[config.mk]
export PLATFORM = ihp-sg13g2
export DESIGN_NAME = round_robin_mux_arbiter_flat
export DESIGN_NICKNAME = d
export VERILOG_FILES = /design/src/rtl/round_robin_mux_arbiter_if.sv /design/src/rtl/round_robin_mux_arbiter.sv /design/src/flat_wrapper.sv
export SDC_FILE = /design/constraint.sdc
export NUM_CORES = 1
export LEC_CHECK = 0
export BUFFER_PORTS_ARGS = -buffer_cell sg13g2_buf_2
export CAP_MARGIN = 0
export CORE_AREA = 18 18 81 84
export CTS_CLUSTER_SIZE = 5
export DETAILED_ROUTE_END_ITERATION = 12
export DIE_AREA = 0 0 99 102
export MAX_ROUTING_LAYER = Metal4
export PLACE_DENSITY = 0.68
export SYNTH_ARGS = -nofsm -noshare
export SYNTH_HDL_FRONTEND = slang
export SYNTH_SLANG_ARGS = --single-unit
[constraint.sdc]
create_clock -name clk -period 1.3 [get_ports clk]
set_input_delay 0.26 -clock clk [delete_from_list [all_inputs] [get_ports clk]]
set_output_delay 0.26 -clock clk [all_outputs]
set_load 0.01 [all_outputs]
[src/rtl/round_robin_mux_arbiter_if.sv]
// Bus between the round-robin arbiter and the requesters / mux select.
// Handshake: request[i] is a level. Requester i raises it and keeps it high
// for as long as it needs the shared resource. grant[i] high means that
// requester i owns the mux path in that cycle. Dropping request[i] releases
// ownership at the next rising edge. grant never has more than one bit set.
// grantValid mirrors |grant, and grantIndex is the binary form of grant.
interface round_robin_mux_arbiter_if #(
  parameter int INPUTS = 4
);
  logic [INPUTS-1:0] request;
  logic [INPUTS-1:0] grant;
  logic              grantValid;
  logic [2:0]        grantIndex;
  logic              timeoutError;
  logic [1:0]        dbg_state;

  // Arbiter side: samples requests and drives the grant outputs.
  modport master (
    input  request,
    output grant,
    output grantValid,
    output grantIndex,
    output timeoutError,
    output dbg_state
  );

  // Requester side: drives requests and observes the grant outputs.
  modport slave (
    output request,
    input  grant,
    input  grantValid,
    input  grantIndex,
    input  timeoutError,
    input  dbg_state
  );
endinterface

[src/rtl/round_robin_mux_arbiter.sv]
// Round-robin arbiter that produces a registered one-hot select for a shared
// mux. Ownership is held while the owner keeps requesting. Every release is
// followed by one grant-free cycle. An optional watchdog revokes a grant
// after TIMEOUT cycles and masks the owner until it drops its request.
module round_robin_mux_arbiter #(
  parameter int INPUTS  = 4,
  parameter int TIMEOUT = 0
) (
  input  logic clk,
  input  logic rst_n,
  round_robin_mux_arbiter_if.master bus
);

  localparam int          IW      = (INPUTS > 2) ? $clog2(INPUTS) : 1;
  localparam bit          WD_EN   = (TIMEOUT != 0);
  localparam logic [15:0] WD_LAST = WD_EN ? 16'(TIMEOUT - 1) : 16'd0;

  generate
    if (INPUTS < 2 || INPUTS > 8) begin : g_bad_inputs
      $error("round_robin_mux_arbiter: INPUTS must be in 2..8");
    end
    if (TIMEOUT < 0 || TIMEOUT > 65535) begin : g_bad_timeout
      $error("round_robin_mux_arbiter: TIMEOUT must be in 0..65535");
    end
  endgenerate

  typedef enum logic [1:0] {
    S_IDLE    = 2'd0,
    S_GRANTED = 2'd1,
    S_GAP     = 2'd2
  } state_t;

  state_t            state_q, state_d;
  logic [IW-1:0]     ptr_q, ptr_d;
  logic [IW-1:0]     owner_q, owner_d;
  logic [IW-1:0]     owner_wrap;
  logic [IW-1:0]     pick_idx;
  logic              pick_found;
  logic [15:0]       cnt_q, cnt_d;
  logic [INPUTS-1:0] mask_q, mask_d;
  logic [INPUTS-1:0] eligible;
  logic              owner_req;
  logic              wd_fire;

  logic [INPUTS-1:0] grant_q, grant_d;
  logic              grant_valid_q, grant_valid_d;
  logic [2:0]        grant_index_q, grant_index_d;
  logic              timeout_q, timeout_d;

  // Requesters that timed out stay out of arbitration until they let go.
  assign eligible   = bus.request & ~mask_q;
  assign owner_req  = bus.request[owner_q];
  assign owner_wrap = (owner_q == IW'(INPUTS - 1)) ? '0 : owner_q + IW'(1);
  // Fires on the edge that would start cycle TIMEOUT+1 of ownership; a
  // simultaneous request drop wins and is treated as a normal release.
  assign wd_fire    = WD_EN && owner_req && (cnt_q == WD_LAST);

  // Round-robin search: first eligible requester at or above the pointer, wrapping.
  always_comb begin
    pick_found = 1'b0;
    pick_idx   = '0;
    for (int k = 0; k < INPUTS; k++) begin
      if (!pick_found && eligible[(int'(ptr_q) + k) % INPUTS]) begin
        pick_found = 1'b1;
        pick_idx   = IW'((int'(ptr_q) + k) % INPUTS);
      end
    end
  end

  // State register plus registered outputs; reset clears the grant at once.
  always_ff @(posedge clk or negedge rst_n) begin
    if (!rst_n) begin
      state_q       <= S_IDLE;
      ptr_q         <= '0;
      owner_q       <= '0;
      cnt_q         <= '0;
      mask_q        <= '0;
      grant_q       <= '0;
      grant_valid_q <= 1'b0;
      grant_index_q <= '0;
      timeout_q     <= 1'b0;
    end else begin
      state_q       <= state_d;
      ptr_q         <= ptr_d;
      owner_q       <= owner_d;
      cnt_q         <= cnt_d;
      mask_q        <= mask_d;
      grant_q       <= grant_d;
      grant_valid_q <= grant_valid_d;
      grant_index_q <= grant_index_d;
      timeout_q     <= timeout_d;
    end
  end

  // Next-state logic. The GAP cycle is the grant-free cycle itself, so the
  // edge that closes it already arbitrates exactly as IDLE does.
  always_comb begin
    state_d = state_q;
    ptr_d   = ptr_q;
    owner_d = owner_q;
    cnt_d   = cnt_q;
    mask_d  = mask_q & bus.request;
    case (state_q)
      S_IDLE, S_GAP: begin
        cnt_d = '0;
        if (pick_found) begin
          state_d = S_GRANTED;
          owner_d = pick_idx;
        end else begin
          state_d = S_IDLE;
        end
      end
      S_GRANTED: begin
        cnt_d = (cnt_q == 16'hFFFF) ? cnt_q : cnt_q + 16'd1;
        if (!owner_req) begin
          state_d = S_GAP;
          ptr_d   = owner_wrap;
        end else if (wd_fire) begin
          state_d         = S_GAP;
          ptr_d           = owner_wrap;
          mask_d[owner_q] = 1'b1;
        end
      end
      default: begin
        state_d = S_IDLE;
      end
    endcase
  end

  // Output logic: values loaded into the output registers on the next edge.
  always_comb begin
    grant_d       = '0;
    grant_valid_d = 1'b0;
    grant_index_d = '0;
    timeout_d     = 1'b0;
    case (state_q)
      S_IDLE, S_GAP: begin
        if (pick_found) begin
          grant_d       = {{(INPUTS-1){1'b0}}, 1'b1} << pick_idx;
          grant_valid_d = 1'b1;
          grant_index_d = 3'(pick_idx);
        end
      end
      S_GRANTED: begin
        if (owner_req && wd_fire) begin
          timeout_d = 1'b1;
        end else if (owner_req) begin
          grant_d       = grant_q;
          grant_valid_d = 1'b1;
          grant_index_d = grant_index_q;
        end
      end
      default: begin
      end
    endcase
  end

  assign bus.grant        = grant_q;
  assign bus.grantValid   = grant_valid_q;
  assign bus.grantIndex   = grant_index_q;
  assign bus.timeoutError = timeout_q;
  assign bus.dbg_state    = state_q;

endmodule

[src/flat_wrapper.sv]
// flat-port wrapper written by rule: the top's interface ports become plain ports
module round_robin_mux_arbiter_flat 
#(
  parameter int INPUTS  = 4,
  parameter int TIMEOUT = 0
)
  (clk, rst_n, bus_request, bus_grant, bus_grantValid, bus_grantIndex, bus_timeoutError, bus_dbg_state);
  round_robin_mux_arbiter_if #(.INPUTS(INPUTS)) bus_i ();
  input  logic clk;
  input  logic rst_n;
  input wire logic [$bits(bus_i.request)-1:0] bus_request;
  output wire logic [$bits(bus_i.grant)-1:0] bus_grant;
  output wire logic [$bits(bus_i.grantValid)-1:0] bus_grantValid;
  output wire logic [$bits(bus_i.grantIndex)-1:0] bus_grantIndex;
  output wire logic [$bits(bus_i.timeoutError)-1:0] bus_timeoutError;
  output wire logic [$bits(bus_i.dbg_state)-1:0] bus_dbg_state;
  assign bus_i.request = bus_request;
  assign bus_grant = bus_i.grant;
  assign bus_grantValid = bus_i.grantValid;
  assign bus_grantIndex = bus_i.grantIndex;
  assign bus_timeoutError = bus_i.timeoutError;
  assign bus_dbg_state = bus_i.dbg_state;
  round_robin_mux_arbiter #(.INPUTS(INPUTS), .TIMEOUT(TIMEOUT)) u_core (.clk(clk), .rst_n(rst_n), .bus(bus_i));
endmodule
[ihp-sg13g2_excerpts/config.mk]
# Some lines of ihp-sg13g2/config.mk
# The design's config.mk overrides what is set with ?=.
export DONT_USE_CELLS += \
sg13g2_lgcp_1 \
sg13g2_sighold \
sg13g2_slgcp_1 \
sg13g2_dfrbp_2
export CORE_MARGIN ?= 17.5
export PLACE_DENSITY ?= 0.65
export MIN_ROUTING_LAYER    ?= Metal2
export MAX_ROUTING_LAYER    ?= Metal5
[ihp-sg13g2_excerpts/tech.lef]
# Some lines of ihp-sg13g2/lef/sg13g2_tech.lef
LAYER Metal1
  TYPE ROUTING ;
  DIRECTION HORIZONTAL ;
  PITCH 0.42 ;
  WIDTH 0.16 ;
END Metal1
LAYER Metal2
  TYPE ROUTING ;
  DIRECTION VERTICAL ;
  PITCH 0.48 ;
  WIDTH 0.20 ;
END Metal2
LAYER Metal3
  TYPE ROUTING ;
  DIRECTION HORIZONTAL ;
  PITCH 0.42 ;
  WIDTH 0.20 ;
END Metal3
LAYER Metal4
  TYPE ROUTING ;
  DIRECTION VERTICAL ;
  PITCH 0.48 ;
  WIDTH 0.20 ;
END Metal4
LAYER Metal5
  TYPE ROUTING ;
  DIRECTION HORIZONTAL ;
  PITCH 0.42 ;
  WIDTH 0.20 ;
END Metal5
# Some lines of ihp-sg13g2/lef/sg13g2_stdcell.lef
SITE CoreSite
  CLASS CORE ;
  SIZE 0.48 BY 3.78 ;
END CoreSite
[ihp-sg13g2_excerpts/setRC.tcl]
# Some lines of ihp-sg13g2/setRC.tcl
# kohm/um and pF/um, for estimates until the routed wires are extracted.
set_layer_rc -layer Metal2 -resistance 2.53519E-03 -capacitance 1.69121E-04
set_layer_rc -layer Metal3 -resistance 1.54329E-03 -capacitance 1.82832E-04
set_layer_rc -layer Metal4 -resistance 6.31424E-04 -capacitance 1.66454E-04
set_layer_rc -layer Metal5 -resistance 6.84051E-04 -capacitance 8.57431E-05
set_wire_rc -signal -resistance 2.07259E-03 -capacitance 1.73072E-04
set_wire_rc -clock -resistance 2.48603E-03 -capacitance 1.44812E-04
[ihp-sg13g2_excerpts/cells.lib]
/* Excerpt of the cell library that the flow read, with its values unchanged. Cells: for some kinds
   of gate, the type with the most total area after synthesis of the first run. It also covers part
   of the worst setup path after layout of the first run. Some of that path's arcs have their delay
   table, with only the index points near the path's slews and loads. Where several tables fit an
   arc's edges, the slowest sets its delay; tables that set no delay on this path are left out.
   Everything else is left out. */
/* ihp-sg13g2/lib/sg13g2_stdcell_typ_1p20V_25C.lib */
library (sg13g2_stdcell_typ_1p20V_25C) {
  delay_model : table_lookup;
  capacitive_load_unit (1,pf);
  leakage_power_unit : "1pW";
  time_unit : "1ns";
  voltage_unit : "1V";
  input_threshold_pct_fall : 50;
  input_threshold_pct_rise : 50;
  nom_temperature : 25;
  nom_voltage : 1.2;
  output_threshold_pct_fall : 50;
  output_threshold_pct_rise : 50;
  slew_lower_threshold_pct_fall : 20;
  slew_lower_threshold_pct_rise : 20;
  slew_upper_threshold_pct_fall : 80;
  slew_upper_threshold_pct_rise : 80;
  operating_conditions (sg13g2_stdcell_typ_1p20V_25C) {
    process : 1;
    temperature : 25;
    voltage : 1.2;
  }
  lu_table_template (TIMING_DELAY_7x7ds1) {
    variable_1 : input_net_transition;
    variable_2 : total_output_net_capacitance;
  }
  cell (sg13g2_a221oi_1) {
    area : 14.5152;
    pin (Y) {
      direction : "output";
      function : "!((A1*A2)+(B1*B2)+C1)";
      max_capacitance : 0.3;
      timing () {
        related_pin : "B1";
        timing_sense : negative_unate;
        timing_type : combinational;
        when : "(A1 * !A2 * B2 * !C1)";
        cell_rise (TIMING_DELAY_7x7ds1) {
          index_1 ("0.0186, 0.0966, 0.174");
          index_2 ("0.001, 0.0234, 0.039");
          values ( \
            "0.0954356, 0.296232, 0.433787", \
            "0.122105, 0.32595, 0.464102", \
            "0.141586, 0.351917, 0.490416" \
          );
        }
      }
    }
    pin (A1) {
      direction : "input";
      capacitance : 0.00296655;
      rise_capacitance : 0.00294125;
      fall_capacitance : 0.00299185;
    }
    pin (A2) {
      direction : "input";
      capacitance : 0.00300247;
      rise_capacitance : 0.00305076;
      fall_capacitance : 0.00295419;
    }
    pin (B1) {
      direction : "input";
      capacitance : 0.00292453;
      rise_capacitance : 0.00291621;
      fall_capacitance : 0.00293285;
    }
    pin (B2) {
      direction : "input";
      capacitance : 0.00302059;
      rise_capacitance : 0.00308525;
      fall_capacitance : 0.00295594;
    }
    pin (C1) {
      direction : "input";
      capacitance : 0.0028559;
      rise_capacitance : 0.00293337;
      fall_capacitance : 0.00277843;
    }
  }
  cell (sg13g2_dfrbpq_1) {
    area : 48.9888;
    cell_leakage_power : 510.516;
    pin (Q) {
      direction : "output";
      function : "IQ";
      max_capacitance : 0.3;
      timing () {
        related_pin : "CLK";
        timing_sense : non_unate;
        timing_type : rising_edge;
        cell_rise (TIMING_DELAY_7x7ds1) {
          index_1 ("0.0186, 0.0966");
          index_2 ("0.0234, 0.039, 0.0648");
          values ( \
            "0.221556, 0.264872, 0.336742", \
            "0.259702, 0.303134, 0.374646" \
          );
        }
      }
    }
    pin (CLK) {
      direction : "input";
      capacitance : 0.00276968;
      rise_capacitance : 0.00296935;
      fall_capacitance : 0.00253673;
    }
    pin (D) {
      direction : "input";
      capacitance : 0.00141962;
      rise_capacitance : 0.00140953;
      fall_capacitance : 0.00142972;
    }
    pin (RESET_B) {
      direction : "input";
      capacitance : 0.00508666;
      rise_capacitance : 0.00509659;
      fall_capacitance : 0.00507838;
    }
    ff (IQ,IQN) {
      clear : "RESET_B'";
      clocked_on : "CLK";
      next_state : "D";
    }
  }
  cell (sg13g2_mux2_2) {
    area : 19.9584;
    pin (X) {
      direction : "output";
      function : "(!S*A0)+(S*A1)";
      max_capacitance : 0.6;
      timing () {
        related_pin : "S";
        timing_sense : negative_unate;
        timing_type : combinational;
        when : "(A0 * !A1)";
        cell_fall (TIMING_DELAY_7x7ds1) {
          index_1 ("0.0966, 0.174, 0.3294");
          index_2 ("0.001, 0.0468, 0.078");
          values ( \
            "0.193317, 0.272163, 0.310003", \
            "0.214624, 0.293276, 0.331283", \
            "0.245266, 0.323874, 0.36169" \
          );
        }
      }
    }
    pin (A0) {
      direction : "input";
      capacitance : 0.00277208;
      rise_capacitance : 0.00281155;
      fall_capacitance : 0.0027326;
    }
    pin (A1) {
      direction : "input";
      capacitance : 0.00287527;
      rise_capacitance : 0.00291488;
      fall_capacitance : 0.00283566;
    }
    pin (S) {
      direction : "input";
      capacitance : 0.00504218;
      rise_capacitance : 0.0050886;
      fall_capacitance : 0.00499575;
    }
  }
  cell (sg13g2_nand2_1) {
    area : 7.2576;
    cell_leakage_power : 81.2456;
    pin (Y) {
      direction : "output";
      function : "!(A*B)";
      max_capacitance : 0.3;
    }
    pin (A) {
      direction : "input";
      capacitance : 0.00288593;
      rise_capacitance : 0.00292764;
      fall_capacitance : 0.00284422;
    }
    pin (B) {
      direction : "input";
      capacitance : 0.00297812;
      rise_capacitance : 0.00309603;
      fall_capacitance : 0.0028602;
    }
  }
  cell (sg13g2_nand2b_1) {
    area : 9.072;
    pin (Y) {
      direction : "output";
      function : "!(!A_N*B)";
      max_capacitance : 0.3;
      timing () {
        related_pin : "A_N";
        timing_sense : positive_unate;
        timing_type : combinational;
        cell_rise (TIMING_DELAY_7x7ds1) {
          index_1 ("0.0966, 0.174, 0.3294, 0.6408");
          index_2 ("0.001, 0.0234");
          values ( \
            "0.0854411, 0.151485", \
            "0.106475, 0.173123", \
            "0.136113, 0.205001", \
            "0.176159, 0.251246" \
          );
        }
      }
    }
    pin (A_N) {
      direction : "input";
      capacitance : 0.00224218;
      rise_capacitance : 0.0022721;
      fall_capacitance : 0.00221226;
    }
    pin (B) {
      direction : "input";
      capacitance : 0.00302537;
      rise_capacitance : 0.00314371;
      fall_capacitance : 0.00290704;
    }
  }
  cell (sg13g2_o21ai_1) {
    area : 9.072;
    cell_leakage_power : 126.64;
    pin (Y) {
      direction : "output";
      function : "!((A1+A2)*B1)";
      max_capacitance : 0.3;
    }
    pin (A1) {
      direction : "input";
      capacitance : 0.00337155;
      rise_capacitance : 0.00346418;
      fall_capacitance : 0.00327892;
    }
    pin (A2) {
      direction : "input";
      capacitance : 0.0033406;
      rise_capacitance : 0.00352754;
      fall_capacitance : 0.00315366;
    }
    pin (B1) {
      direction : "input";
      capacitance : 0.00320963;
      rise_capacitance : 0.00329962;
      fall_capacitance : 0.00311964;
    }
  }
}
Word level (Yosys, flattened, before mapping)
Index checks and enable logic that the tools add are counted.

Register bits: 18. Bits of input ports: 6. Output and inout bits: 11. Word-level logic and storage cells: 76.

$add $sub $neg: 4. Order comparisons: 5. Eq/ne operators: 4. Shifts and indexed selects: 1. Multiplexer cells: 35. Bitwise logic cells: 7. Reductions and logical operators: 13.

Operator list (count): $mux W2 (8); $mux W1 (15); $lt A3 B4 Y1 const B (3); $bmux W1 S2 (5); $and A4 B4 Y4 (2); $mux W4 (2); $pmux W4 S2 (1); $reduce_or A2 Y1 (4); $lt A2 B3 Y1 const B (2); $pmux W3 S2 (1); $add A2 B1 Y2 const B (2); $add A2 B2 Y2 const B (2); $eq A2 B2 Y1 const B (2); $not A4 Y4 (1); $pmux W2 S2 (1); $reduce_and A2 Y1 (2); $shl A1 B2 Y4 const A (1); $and A1 B1 Y1 const A (3); $logic_and A1 B1 Y1 (3); $logic_not A1 Y1 (3); $mux W3 (1); $eq A2 B1 Y1 const B (1); $logic_not A2 Y1 (1); $ne A2 B2 Y1 const B (1); 2 further kinds (2).

Depth between registers and ports, before layout
Gate-level depths: netlist of the first run.

Depth after elaboration: 17. Gate-level depth with buffers: 6. Gate-level depth less buffers: 5.

Worst setup path after synthesis of the first run
No wires, ideal clock.

Path kind: in2reg. From: input bus_request[0]. To: register u_core.grant_q[2], in the netlist u_core.bus.grant[2]. Setup time: 129 ps. Data arrival time: 779 ps. Required time: 1171 ps. Path slack: 392 ps. Stages on the path: 5. Path buffers: 0. Path through: nor2b_1 a21o_1 a22oi_1 nand2_2 o21ai_1.

Word-level cells in the longest chain between the ends: 16. Elaborated cells between the ends (all ways): 32. Classes of those cells: eq/ne (1); shift (1); mux (23); bitwise (1); reduce/logical (6).

Ends and longest elaborated chain: from (decl) (RTL line flat_wrapper.sv:11) `input wire logic [$bits(bus_i.request)-1:0] bus_request;`; $and A4 B4 Y4 (RTL line round_robin_mux_arbiter.sv:51) `assign eligible = bus.request & ~mask_q;`; $bmux W1 S2 (RTL line round_robin_mux_arbiter.sv:63) `if (!pick_found && eligible[(int'(ptr_q) + k) % INPUTS]) begin`; $mux W1 (not written as such) (RTL line round_robin_mux_arbiter.sv:63); $mux W1 (RTL line round_robin_mux_arbiter.sv:63); $logic_not A1 Y1 (RTL line round_robin_mux_arbiter.sv:63); $logic_and A1 B1 Y1 (RTL line round_robin_mux_arbiter.sv:63); $mux W1 (RTL line round_robin_mux_arbiter.sv:63); $logic_not A1 Y1 (RTL line round_robin_mux_arbiter.sv:63); $logic_and A1 B1 Y1 (RTL line round_robin_mux_arbiter.sv:63); $mux W1 (RTL line round_robin_mux_arbiter.sv:63); $logic_not A1 Y1 (RTL line round_robin_mux_arbiter.sv:63); $logic_and A1 B1 Y1 (RTL line round_robin_mux_arbiter.sv:63); $mux W2 (RTL line round_robin_mux_arbiter.sv:63); $shl A1 B2 Y4 (RTL line round_robin_mux_arbiter.sv:139) `grant_d = {{(INPUTS-1){1'b0}}, 1'b1} << pick_idx;`; $mux W4 (RTL line round_robin_mux_arbiter.sv:138) `if (pick_found) begin`; $pmux W4 S2 (RTL line round_robin_mux_arbiter.sv:136) `case (state_q)`; to (signal assigned) (RTL line round_robin_mux_arbiter.sv:88) `grant_q <= grant_d;`; to (decl) (RTL line round_robin_mux_arbiter.sv:45) `logic [INPUTS-1:0] grant_q, grant_d;`.

Parallel ways exist; a longest one is shown, timed or not. The select of a mux whose other input is x is not followed. A chain may end at the register's enable or synchronous reset.

Final worst setup path of the first run
From: register u_core.ptr_q[1]. To: register u_core.grant_q[0], in the netlist u_core.bus.grant[0].

Word-level cells in the longest chain between the ends: 15. Elaborated cells between the ends (all ways): 31. Classes of those cells: add/sub (3); shift (1); mux (21); reduce/logical (6).

Ends and longest elaborated chain: from (decl) (RTL line round_robin_mux_arbiter.sv:34) `logic [IW-1:0] ptr_q, ptr_d;`; from (signal assigned) (RTL line round_robin_mux_arbiter.sv:84) `ptr_q <= ptr_d;`; $add A2 B1 Y2 or $bmux W1 S2 (tied branches) (RTL line round_robin_mux_arbiter.sv:63, round_robin_mux_arbiter.sv:65); $bmux W1 S2 or $mux W1 (tied branches) (RTL line round_robin_mux_arbiter.sv:63); $mux W1 (not written as such) (RTL line round_robin_mux_arbiter.sv:63); $mux W1 (not written as such) or $logic_not A1 Y1 (tied branches) (RTL line round_robin_mux_arbiter.sv:63); $logic_and A1 B1 Y1 (RTL line round_robin_mux_arbiter.sv:63); $mux W1 (RTL line round_robin_mux_arbiter.sv:63); $logic_not A1 Y1 (RTL line round_robin_mux_arbiter.sv:63); $logic_and A1 B1 Y1 (RTL line round_robin_mux_arbiter.sv:63); $mux W1 (RTL line round_robin_mux_arbiter.sv:63); $logic_not A1 Y1 (RTL line round_robin_mux_arbiter.sv:63); $logic_and A1 B1 Y1 (RTL line round_robin_mux_arbiter.sv:63); $mux W2 (RTL line round_robin_mux_arbiter.sv:63); $shl A1 B2 Y4 (RTL line round_robin_mux_arbiter.sv:139); $mux W4 * (RTL line round_robin_mux_arbiter.sv:138); $pmux W4 S2 * (RTL line round_robin_mux_arbiter.sv:136).

Every way passes the cells marked *; elsewhere a longest branch is shown, timed or not. The select of a mux whose other input is x is not followed.

Use of the excerpt's cells after synthesis of the first run
Instances and area: dfrbpq_1 (count 17, total area 832.8 µm²); o21ai_1 (count 12, total area 108.9 µm²); nand2_1 (count 10, total area 72.6 µm²); nand2b_1 (count 3, total area 27.2 µm²); mux2_2 (count 1, total area 20.0 µm²); a221oi_1 (count 1, total area 14.5 µm²); types not in the excerpt (19) (count 38, total area 371.9 µm²); all cells (count 82, total area 1447.9 µm²).

Cell delays on the worst setup path of the routed design of the first run
Loads are pin plus wire capacitance. Wire resistance can move a delay away from a plain table lookup.

Path kind: reg2reg. Clock arrival at the launching flip-flop: 0.1885 ns.

Arcs: dfrbpq_1 (pins CLK to Q, edge in and out rise to rise, wire delay to the input 0.0000 ns, slew at the input 0.0558 ns, fanout 7, load 0.0314 pF, cell delay 0.2619 ns); mux2_2 (pins S to X, edge in and out rise to fall, wire delay to the input 0.0002 ns, slew at the input 0.1329 ns, fanout 1, load 0.0058 pF, cell delay 0.2116 ns); a221oi_1 (pins B1 to Y, edge in and out fall to rise, wire delay to the input 0.0001 ns, slew at the input 0.0409 ns, fanout 2, load 0.0112 pF, cell delay 0.1944 ns); nand2b_1 (pins A_N to Y, edge in and out rise to rise, wire delay to the input 0.0002 ns, slew at the input 0.2005 ns, fanout 1, load 0.0040 pF, cell delay 0.1204 ns); o21ai_1 (pins A2 to Y, edge in and out rise to fall, wire delay to the input 0.0000 ns, slew at the input 0.0452 ns, fanout 1, load 0.0028 pF, cell delay 0.0551 ns).

Data arrival time: 1.0324 ns. Required time: 1.3652 ns. Path slack: 0.3328 ns.

==> flow_summary.ini, run 1 <==
[floorplan]
ios = 17
die_area_um2 = 10100
dieHeight_um = 102
die_width_um = 99
start_util = 0.361
rows = 17
tap_cells = 0
core_area_um2 = 4010

[logic_synthesis]
avgSynthCellArea_um2 = 17.7
ys_types = 25
ys.warnings.count = 1
syn_area_um2 = 1450
synthCells = 82
yosysSeqAreaShare = 0.575
synth-seq-cells = 17

[clocking]
cts.sinks = 17
cts_tree = done
clk_latency_ns = 0.19
cts_buffers = 5
postCtsSetupRepairBufs = 0
ctsResizeCount = 0
cts_hold_buf = 0
clk_pin_slew_ns = 0.06
clock_path_buffers = 2
htreeDepth = 2
cts_root_buffer = buf_2

[setup_path]
worstSetupPathType = flip-flop to flip-flop
cp_max_fo = 7
reg2reg_slack_ns = 0.33
end_kind = flip-flop
cp.arrival_ns = 1.03
cp_cell_sequence = mux2_2 -> a221oi_1 -> nand2b_1 -> o21ai_1
cp_num_buf_inv = 0
crit_family = flip-flops
crit_path_max_incr_delay_ns = 0.26
start_kind = flip-flop
crit_path_top_delay_cell = dfrbpq_1
worstPathRequired_ns = 1.37

[final_layout]
drive_above_1_share = 0.231
num_antenna_cells = 0
nets = 109
stdcell_count = 104
stdcell_area_um2 = 1630
area_growth_pct = 12.9

[detailed_routing]
wl_um = 2390
vias = 631
drtPass1Iterations = 4
drc = 0
drtAntennaViolNets = 0
drtIter0Drc = 59
via_per_inst = 6.07
wl_per_cell_um = 22.9

[grt]
use_metal2 = 0.0931
metal4_usage = 0
grt_pass1_vias = 679
antenna_found_initial = 0
globalRouteOverflowTotal = 0
metal3_usage = 0.0628
grt_usage = 0.0528
grt_max_degree = 9
grt_first_pass_wirelength_um = 4080
grt-busiest-layer = Metal2

[timing]
min_period_ns = 0.967
finalHoldViolations = 0
setup-tns-final_ns = 0
slew_violations = 0
drv_fanout = 0
tightest_slew_ns = 0.226
setup_slack_ns = 0.333
post-route-period-util = 0.744
rsz0062_at_grt = false
fin_worst_skew_ns = 0.00506
timing.fmax_mhz = 1030
max-slew-margin-rel = 0.910
setup_viol = 0

[placed_design]
io_buffers = 14
dp.cells = 96
post-place-ws_ns = 0.195
place.gp.congestion = 0.592
dpl.hpwl_um = 1890
post_dp_cell_area_um2 = 1570

[pwr]
leakage_uw = 0.153
pwr_density_cell_nw_per_um2 = 1020
finalPower_uw = 1670
peakVddDrop_v = 0.00751

[worst_hold_path]
hold_class = input pin to async pin

[run_status]
status = finished clean

[flow_run]
maxCapViolations = 0
==> final timing paths <==
| check | from | endpoint | depth (start not counted) |
|---|---|---|---|
| max in group asynchronous | rst_n | u_core.owner_q[1]$_DFFE_PN0P_ | 2 |
| hold / removal | rst_n | u_core.owner_q[0]$_DFFE_PN0P_ | 1 |
| setup / recovery | u_core.ptr_q[1]$_DFFE_PN0P_ | u_core.bus.grant[0]$_DFFE_PN0P_ | 4 |
| hold reg to reg | u_core.bus.grant[2]$_DFFE_PN0P_ | u_core.bus.grant[2]$_DFFE_PN0P_ | 2 |
| setup reg to reg | u_core.ptr_q[1]$_DFFE_PN0P_ | u_core.bus.grant[0]$_DFFE_PN0P_ | 4 |
| min in group clk | bus_request[3] | u_core.mask_q[3]$_DFF_PN0_ | 2 |
==> layer usage <==
| metal | routed length [µm] | share of wire | up-vias |
|---|---|---|---|
| Metal2 | 1230 | 0.52 | 294 |
| Metal3 | 1100 | 0.46 | 14 |
| Metal5 | 0 | 0 | - |
| Metal1 | - | - | 323 |
| Metal4 | 54 | 0.023 | 0 |
==> where the power goes <==
part | internal [µW] | switching, µW | total (µW)
sequential | 946 | 82.0 | 1030
clock | 83.2 | 118 | 201
combinational | 205 | 238 | 443
==> registers in the layout (all words and copies together), names as in the netlist <==
| name | count |
|---|---|
| u_core.mask_q | 4 |
| u_core.bus.grantValid | 1 |
| u_core.owner_q | 2 |
| u_core.bus.grantIndex | 2 |
| u_core.ptr_q | 2 |
| u_core.bus.grant | 4 |
| u_core.bus.dbg_state | 2 |
==> through the flow <==
step,hold slack (ns),utilization
after floorplan,0.263,-
after global placement,0.272,0.392
after detailed placement,0.275,0.392
after CTS,0.233,0.408
after global routing,0.215,0.408
final,0.237,0.408
==> cell usage in the layout, fill, tap and decap left out, drive strengths merged, types with 3 or more instances in the layout <==
cell	netlist	final
nand2b	3	3
or2	3	3
nor2b	4	4
buf	3	21
nand2	11	11
a21oi	3	3
o21ai	12	12
nor2	4	4
and2	5	5
inv	6	9
dfrbpq	17	17
==> synth_stat cells <==
master	number	area (µm²)
or2_1	3	27.2
nor4_1	1	10.9
o21ai_1	12	109
and2_1	5	45.4
tielo	1	7.26
nand2_2	1	10.9
inv_1	6	32.7
a21o_1	1	12.7
nor2_1	4	29.0
mux4_1	1	38.1
nand3_1	1	9.07
buf_1	2	14.5
nand3b_1	1	12.7
nor2b_2	2	25.4
nor2b_1	2	18.1
a21oi_1	3	27.2
a22oi_1	1	10.8
buf_2	1	9.07
dfrbpq_1	17	833
nor3_2	1	16.3
a221oi_1	1	14.5
nand2_1	10	72.6
nand2b_1	3	27.2
xor2_1	1	14.5
mux2_2	1	20.0
==> worst reg2reg max path, stage by stage (launching register included) <==
cell,delay [ns]
dfrbpq_1,0.26
mux2_2,0.21
a221oi_1,0.19
nand2b_1,0.12
o21ai_1,0.06
==> logic make-up (layout without fill, tap and decap cells) <==
family	after synthesis	in the layout	synth area share
xor+xnor	1	1	0.0100
compound gates	18	18	0.120
flops	17	17	0.575
other cells	1	2	0.00501
simple gates	34	34	0.211
buf+inv	9	30	0.0388
mux	2	2	0.0401
==> final cells by class <==
cell class	count	area [µm²]
Fill cell	262	2380
Sequential cell	17	833
Multi-Input combinational cell	55	552
Timing Repair Buffer	16	142
Clock buffer	5	45.4
Inverter	6	32.7
Clock inverter	3	16.3
Tie cell	2	14.5
Note: power is estimated with default switching activity, not from simulation.
==> inputs of run 2 (changes only) <==
- PLACE_DENSITY: 0.68 -> 0.7
- clock period: 1.3 -> 0.8 ns (I/O delays scaled with it)
==> run 2 against run 1 <==
The run now ends with setup timing unresolved. Total power is 77% higher. Non-clock buffer count up 31. Register-to-register slack worse by 0.43 ns. Critical path depth rose by 2. Wire length is 19% higher. Setup slack worse by 0.43 ns. Sequential power is 62% higher. Via count up 18%. Worst hold slack worse by 0.088 ns. Global-route usage grew 0.59 points. Critical path type unchanged.
==> flow_summary.ini, run 2 (synthesis results as in run 1) <==
[timing]
fin_worst_skew_ns = 0.00426
drv_fanout = 0
slew_violations = 0
max-slew-margin-rel = 0.928
min_period_ns = 0.893
timing.fmax_mhz = 1120
tightest_slew_ns = 0.181
post-route-period-util = 1.12
rsz0062_at_grt = true
setup_slack_ns = -0.0928
finalHoldViolations = 0
setup_viol = 12

[placed_design]
dp.cells = 118
io_buffers = 14
dpl.hpwl_um = 2190
place.gp.congestion = 0.587
post-place-ws_ns = -0.236

[pwr]
pwr_density_cell_nw_per_um2 = 1530
seq_power_share = 0.563
leakage_uw = 0.136
clkPwrFrac = 0.110
pwr-share-comb = 0.327
p_int_uw = 2160
sw_frac_of_total = 0.272
peakVddDrop_v = 0.00660
netSwitchingPower_uw = 805
finalPower_uw = 2960

[grt]
grt_pass1_vias = 752
grt_usage = 0.0587
grt_max_degree = 9
globalRouteOverflowTotal = 0
grt_first_pass_wirelength_um = 4530
antenna_found_initial = 0

[final_layout]
num_antenna_cells = 0
seq_area_um2 = 846
nets = 140
stdcell_count = 135
area_growth_pct = 33.6
mostFrequentLayoutCells = 30 x buf_1, 22 x buf_2, 12 x o21ai_1
drive_above_1_share = 0.348
fillerInstances = 255
final_common_cell = buf_1
multi_input_area_um2 = 606

[detailed_routing]
drtAntennaViolNets = 0
via_per_inst = 5.50
wl_per_cell_um = 21.0
wl_um = 2830
drtIter0Drc = 28
vias = 742
drtPass1Iterations = 3
drc = 0

[setup_path]
cp_max_fo = 3
end_kind = flip-flop
ff2ff_path_depth = 6
reg2reg_slack_ns = -0.09
start_kind = flip-flop
cp.arrival_ns = 0.95
worstSetupPathType = flip-flop to flip-flop
worstPathRequired_ns = 0.86

[floorplan]
rows = 17
die_width_um = 99
tap_cells = 0
start_util = 0.361
core_area_um2 = 4010
die_area_um2 = 10100
ios = 17
dieHeight_um = 102

[run_status]
violations = setup timing
status = finished, violations left

[clocking]
cts_hold_buf = 0
htreeDepth = 2
clk_pin_slew_ns = 0.05
clock_path_buffers = 2
clk_latency_ns = 0.19
cts_root_buffer = buf_2
cts_tree = done
cts.sinks = 17
cts_buffers = 5

[worst_hold_path]
hold_depth = 2
hold_class = input pin to flip-flop

[flow_run]
maxCapViolations = 0
==> run 2: repair_timing <==
item                       CTS  global route
resized for setup            9             9
hold endpoints to repair     0             0
setup endpoints to repair   12            13
pin swaps                    5            12
setup buffers                4             6
cloned                       0             0
==> run 2: metal layers <==
layer / vias to the layer above / routed length [µm] / global-route usage
Metal5: - / 0 / -
Metal4: 0 / 113 / 0.00282
Metal3: 18 / 1220 / 0.0680
Metal2: 337 / 1500 / 0.103
Metal1: 387 / - / -
==> run 2: metrics by stage <==
step	instance area, µm²	hold WS [ns]	setup TNS (ns)	utilization
floorplan	1470	0.247	-0.0189	-
global placement	1740	0.272	-1.48	0.434
detailed placement	1740	0.275	-1.78	0.434
CTS	1860	0.141	-0.606	0.465
global route	1930	0.123	-1.53	0.482
finish	1930	0.149	-0.686	0.482
==> run 2: path summary, 6_finish.rpt <==
check | to | from
max | u_core.bus.grant[3]$_DFFE_PN0P_ | u_core.mask_q[1]$_DFF_PN0_
max in group asynchronous | u_core.bus.grant[2]$_DFFE_PN0P_ | rst_n
min in group asynchronous | u_core.mask_q[3]$_DFF_PN0_ | rst_n
min reg2reg | u_core.bus.grant[0]$_DFFE_PN0P_ | u_core.bus.grant[0]$_DFFE_PN0P_
min | u_core.mask_q[0]$_DFF_PN0_ | bus_request[0]
max reg2reg | u_core.bus.grant[3]$_DFFE_PN0P_ | u_core.mask_q[1]$_DFF_PN0_
==> run 2: power by group through the flow <==
stage / combinational [µW] / sequential [µW] / clock, µW
after global routing: 1090 / 1690 / 380
after global placement: 841 / 1680 / 0
after CTS: 931 / 1670 / 338
final: 971 / 1670 / 325
after detailed placement: 872 / 1690 / 0
after floorplan: 487 / 1710 / 0
==> run 2: worst max-delay path, stage by stage, from the launching register on <==
cell and delay [ns]:
dfrbpq_2 0.21, nand2b_2 0.10, nand3_1 0.08, a22oi_1 0.14
buf_2 0.13, inv_2 0.03, o21ai_1 0.07
==> run 2: layout make-up <==
| class | instances | area share |
|---|---|---|
| multi-input cells | 55 | 0.313 |
| flip-flops and latches | 17 | 0.437 |
| repair buffers | 47 | 0.192 |
| inverters | 6 | 0.0178 |
| clock inverters | 3 | 0.00844 |
| tie cells | 2 | 0.00750 |
| clock buffers | 5 | 0.0235 |
==> inputs of run 3 (changes only) <==
- PLACE_DENSITY: 0.7 -> 0.68
- clock period: 0.8 -> 0.9 ns (I/O delays scaled with it)
==> run 3 against run 2 <==
The run now ends clean. Total power shrank 14%. Sequential share of layout area grew 2.7 points. Global-route usage shrank 0.42 points. First-iteration DRC count shrank 7.1%. Clock power shrank 11%. Worst hold slack gained 0.0063 ns.
==> flow_summary.ini, run 3 (synthesis results as in run 1) <==
[setup_path]
reg2reg_to = u_core.ptr_q[1]$_DFFE_PN0P_
crit_path_top_delay_cell = mux4_1
ff2ff_path_depth = 4
cp_max_fo = 5
reg2reg_slack_ns = 0.01
end_kind = flip-flop
start_kind = flip-flop
cp_cell_sequence = mux4_1 -> nor3_2 -> nand2_1 -> o21ai_1
worstSetupPathType = flip-flop to flip-flop
crit_path_max_incr_delay_ns = 0.24
worstPathRequired_ns = 0.95
cp.arrival_ns = 0.94
reg2reg_from = u_core.owner_q[0]$_DFFE_PN0P_

[grt]
grt_max_degree = 9
grt_usage = 0.0546
grt_first_pass_wirelength_um = 4200
antenna_found_initial = 0
globalRouteOverflowTotal = 0
grt_pass1_vias = 710

[detailed_routing]
drtIter0Drc = 26
drtAntennaViolNets = 0
vias = 686
drtPass1Iterations = 4
drc = 0
wl_um = 2540
via_per_inst = 5.49
wl_per_cell_um = 20.3

[floorplan]
ios = 17
start_util = 0.361
die_width_um = 99
tap_cells = 0
rows = 17
core_area_um2 = 4010
dieHeight_um = 102
die_area_um2 = 10100

[timing]
setup_viol = 0
timing.fmax_mhz = 1130
fin_worst_skew_ns = 0.00120
finalHoldViolations = 0
rsz0062_at_grt = true
min_period_ns = 0.885
drv_fanout = 0
setup_slack_ns = 0.0146
setup-tns-final_ns = 0
tightest_slew_ns = 0.218
post-route-period-util = 0.984
slew_violations = 0
max-slew-margin-rel = 0.913

[final_layout]
drive_above_1_share = 0.296
nets = 130
mostFrequentLayoutCells = 22 x buf_2, 19 x buf_1, 12 x o21ai_1
final_common_cell = buf_2
num_antenna_cells = 0
stdcell_area_um2 = 1820
area_growth_pct = 25.8
postLayoutCoreUtil = 0.454

[worst_hold_path]
hold_class = input pin to flip-flop
hold_depth = 2
holdCritStartpoint = bus_request[3]
min_to = u_core.mask_q[3]$_DFF_PN0_

[clocking]
cts.sinks = 17
clk_pin_slew_ns = 0.05
clock_path_buffers = 2
cts_root_buffer = buf_2
cts_buffers = 5
cts_tree = done
clk_latency_ns = 0.19
htreeDepth = 2

[placed_design]
post-place-ws_ns = -0.0985
post_dp_cell_area_um2 = 1690
place.gp.congestion = 0.589
dpl.hpwl_um = 2020
io_buffers = 14

[flow_run]
maxCapViolations = 0

[pwr]
pwr_density_cell_nw_per_um2 = 1390
leakage_uw = 0.145
peakVddDrop_v = 0.0102

[run_status]
status = finished clean
[run 3: cell count changes in the layout (fill, tap and decap cells not counted), moves of 2 or more]
cell,change
nand2_2,-3
nor2_1,+2
nand2_1,+3
nor2_2,-2
buf_1,-11
[run 3: worst max-delay path: cells and delay by family (launching register included)]
family,cells,cell delay (ns)
DFF,1,0.21
muxes,1,0.24
AOI/OAI and AO/OA,1,0.06
and+or+nand+nor,2,0.24
[run 3: area by class of cell]
type                            instances  area [µm²]
Tie cell                                2        14.5
Timing Repair Buffer                   37         307
Fill cell                             249        2190
Multi-Input combinational cell         55         561
Clock inverter                          3        16.3
Inverter                                6        32.7
Sequential cell                        17         846
Clock buffer                            5        45.4
[run 3: stage by stage]
stage / hold slack, ns / power, µW / cells
after floorplan: 0.263 / 1910 / 83
after global placement: 0.273 / 2210 / 110
after detailed placement: 0.278 / 2230 / 110
after CTS: 0.150 / 2540 / 120
after global routing: 0.129 / 2710 / 125
final: 0.155 / 2540 / 125
[run 3: per-layer routing]
| metal | global-route usage | routed length, µm |
|---|---|---|
| Metal5 | - | 0 |
| Metal3 | 0.0643 | 1140 |
| Metal4 | 0 | 58 |
| Metal2 | 0.0969 | 1340 |
[run 3: power by group]
part / internal, µW / switching (µW) / total [µW]
Combinational: 378 / 385 / 762
Clock: 120 / 169 / 289
Sequential: 1380 / 104 / 1480
[run 3: how the worst max path moves through the flow]
stage,depth (start not counted),end,startpoint,slack [ns]
3_5_place_dp,6,u_core.bus.grant[2]$_DFFE_PN0P_,bus_request[2],-0.1
5_1_grt,5,u_core.bus.grant[2]$_DFFE_PN0P_,u_core.mask_q[2]$_DFF_PN0_,-0.04
4_1_cts,5,u_core.bus.grant[2]$_DFFE_PN0P_,u_core.ptr_q[0]$_DFFE_PN0P_,0.006
6_report,4,u_core.ptr_q[1]$_DFFE_PN0P_,u_core.owner_q[0]$_DFFE_PN0P_,0.01
3_3_place_gp,6,u_core.bus.grant[2]$_DFFE_PN0P_,bus_request[0],-0.06
2_1_floorplan,4,u_core.bus.dbg_state[0]$_DFFE_PN0P_,u_core.owner_q[0]$_DFFE_PN0P_,0.05
[run 3: timing repair]
item,CTS,global route
pin swaps,3,13
hold buffers,0,0
endpoints found under the setup margin,4,11
setup buffers,2,5
gates resized for setup,3,7
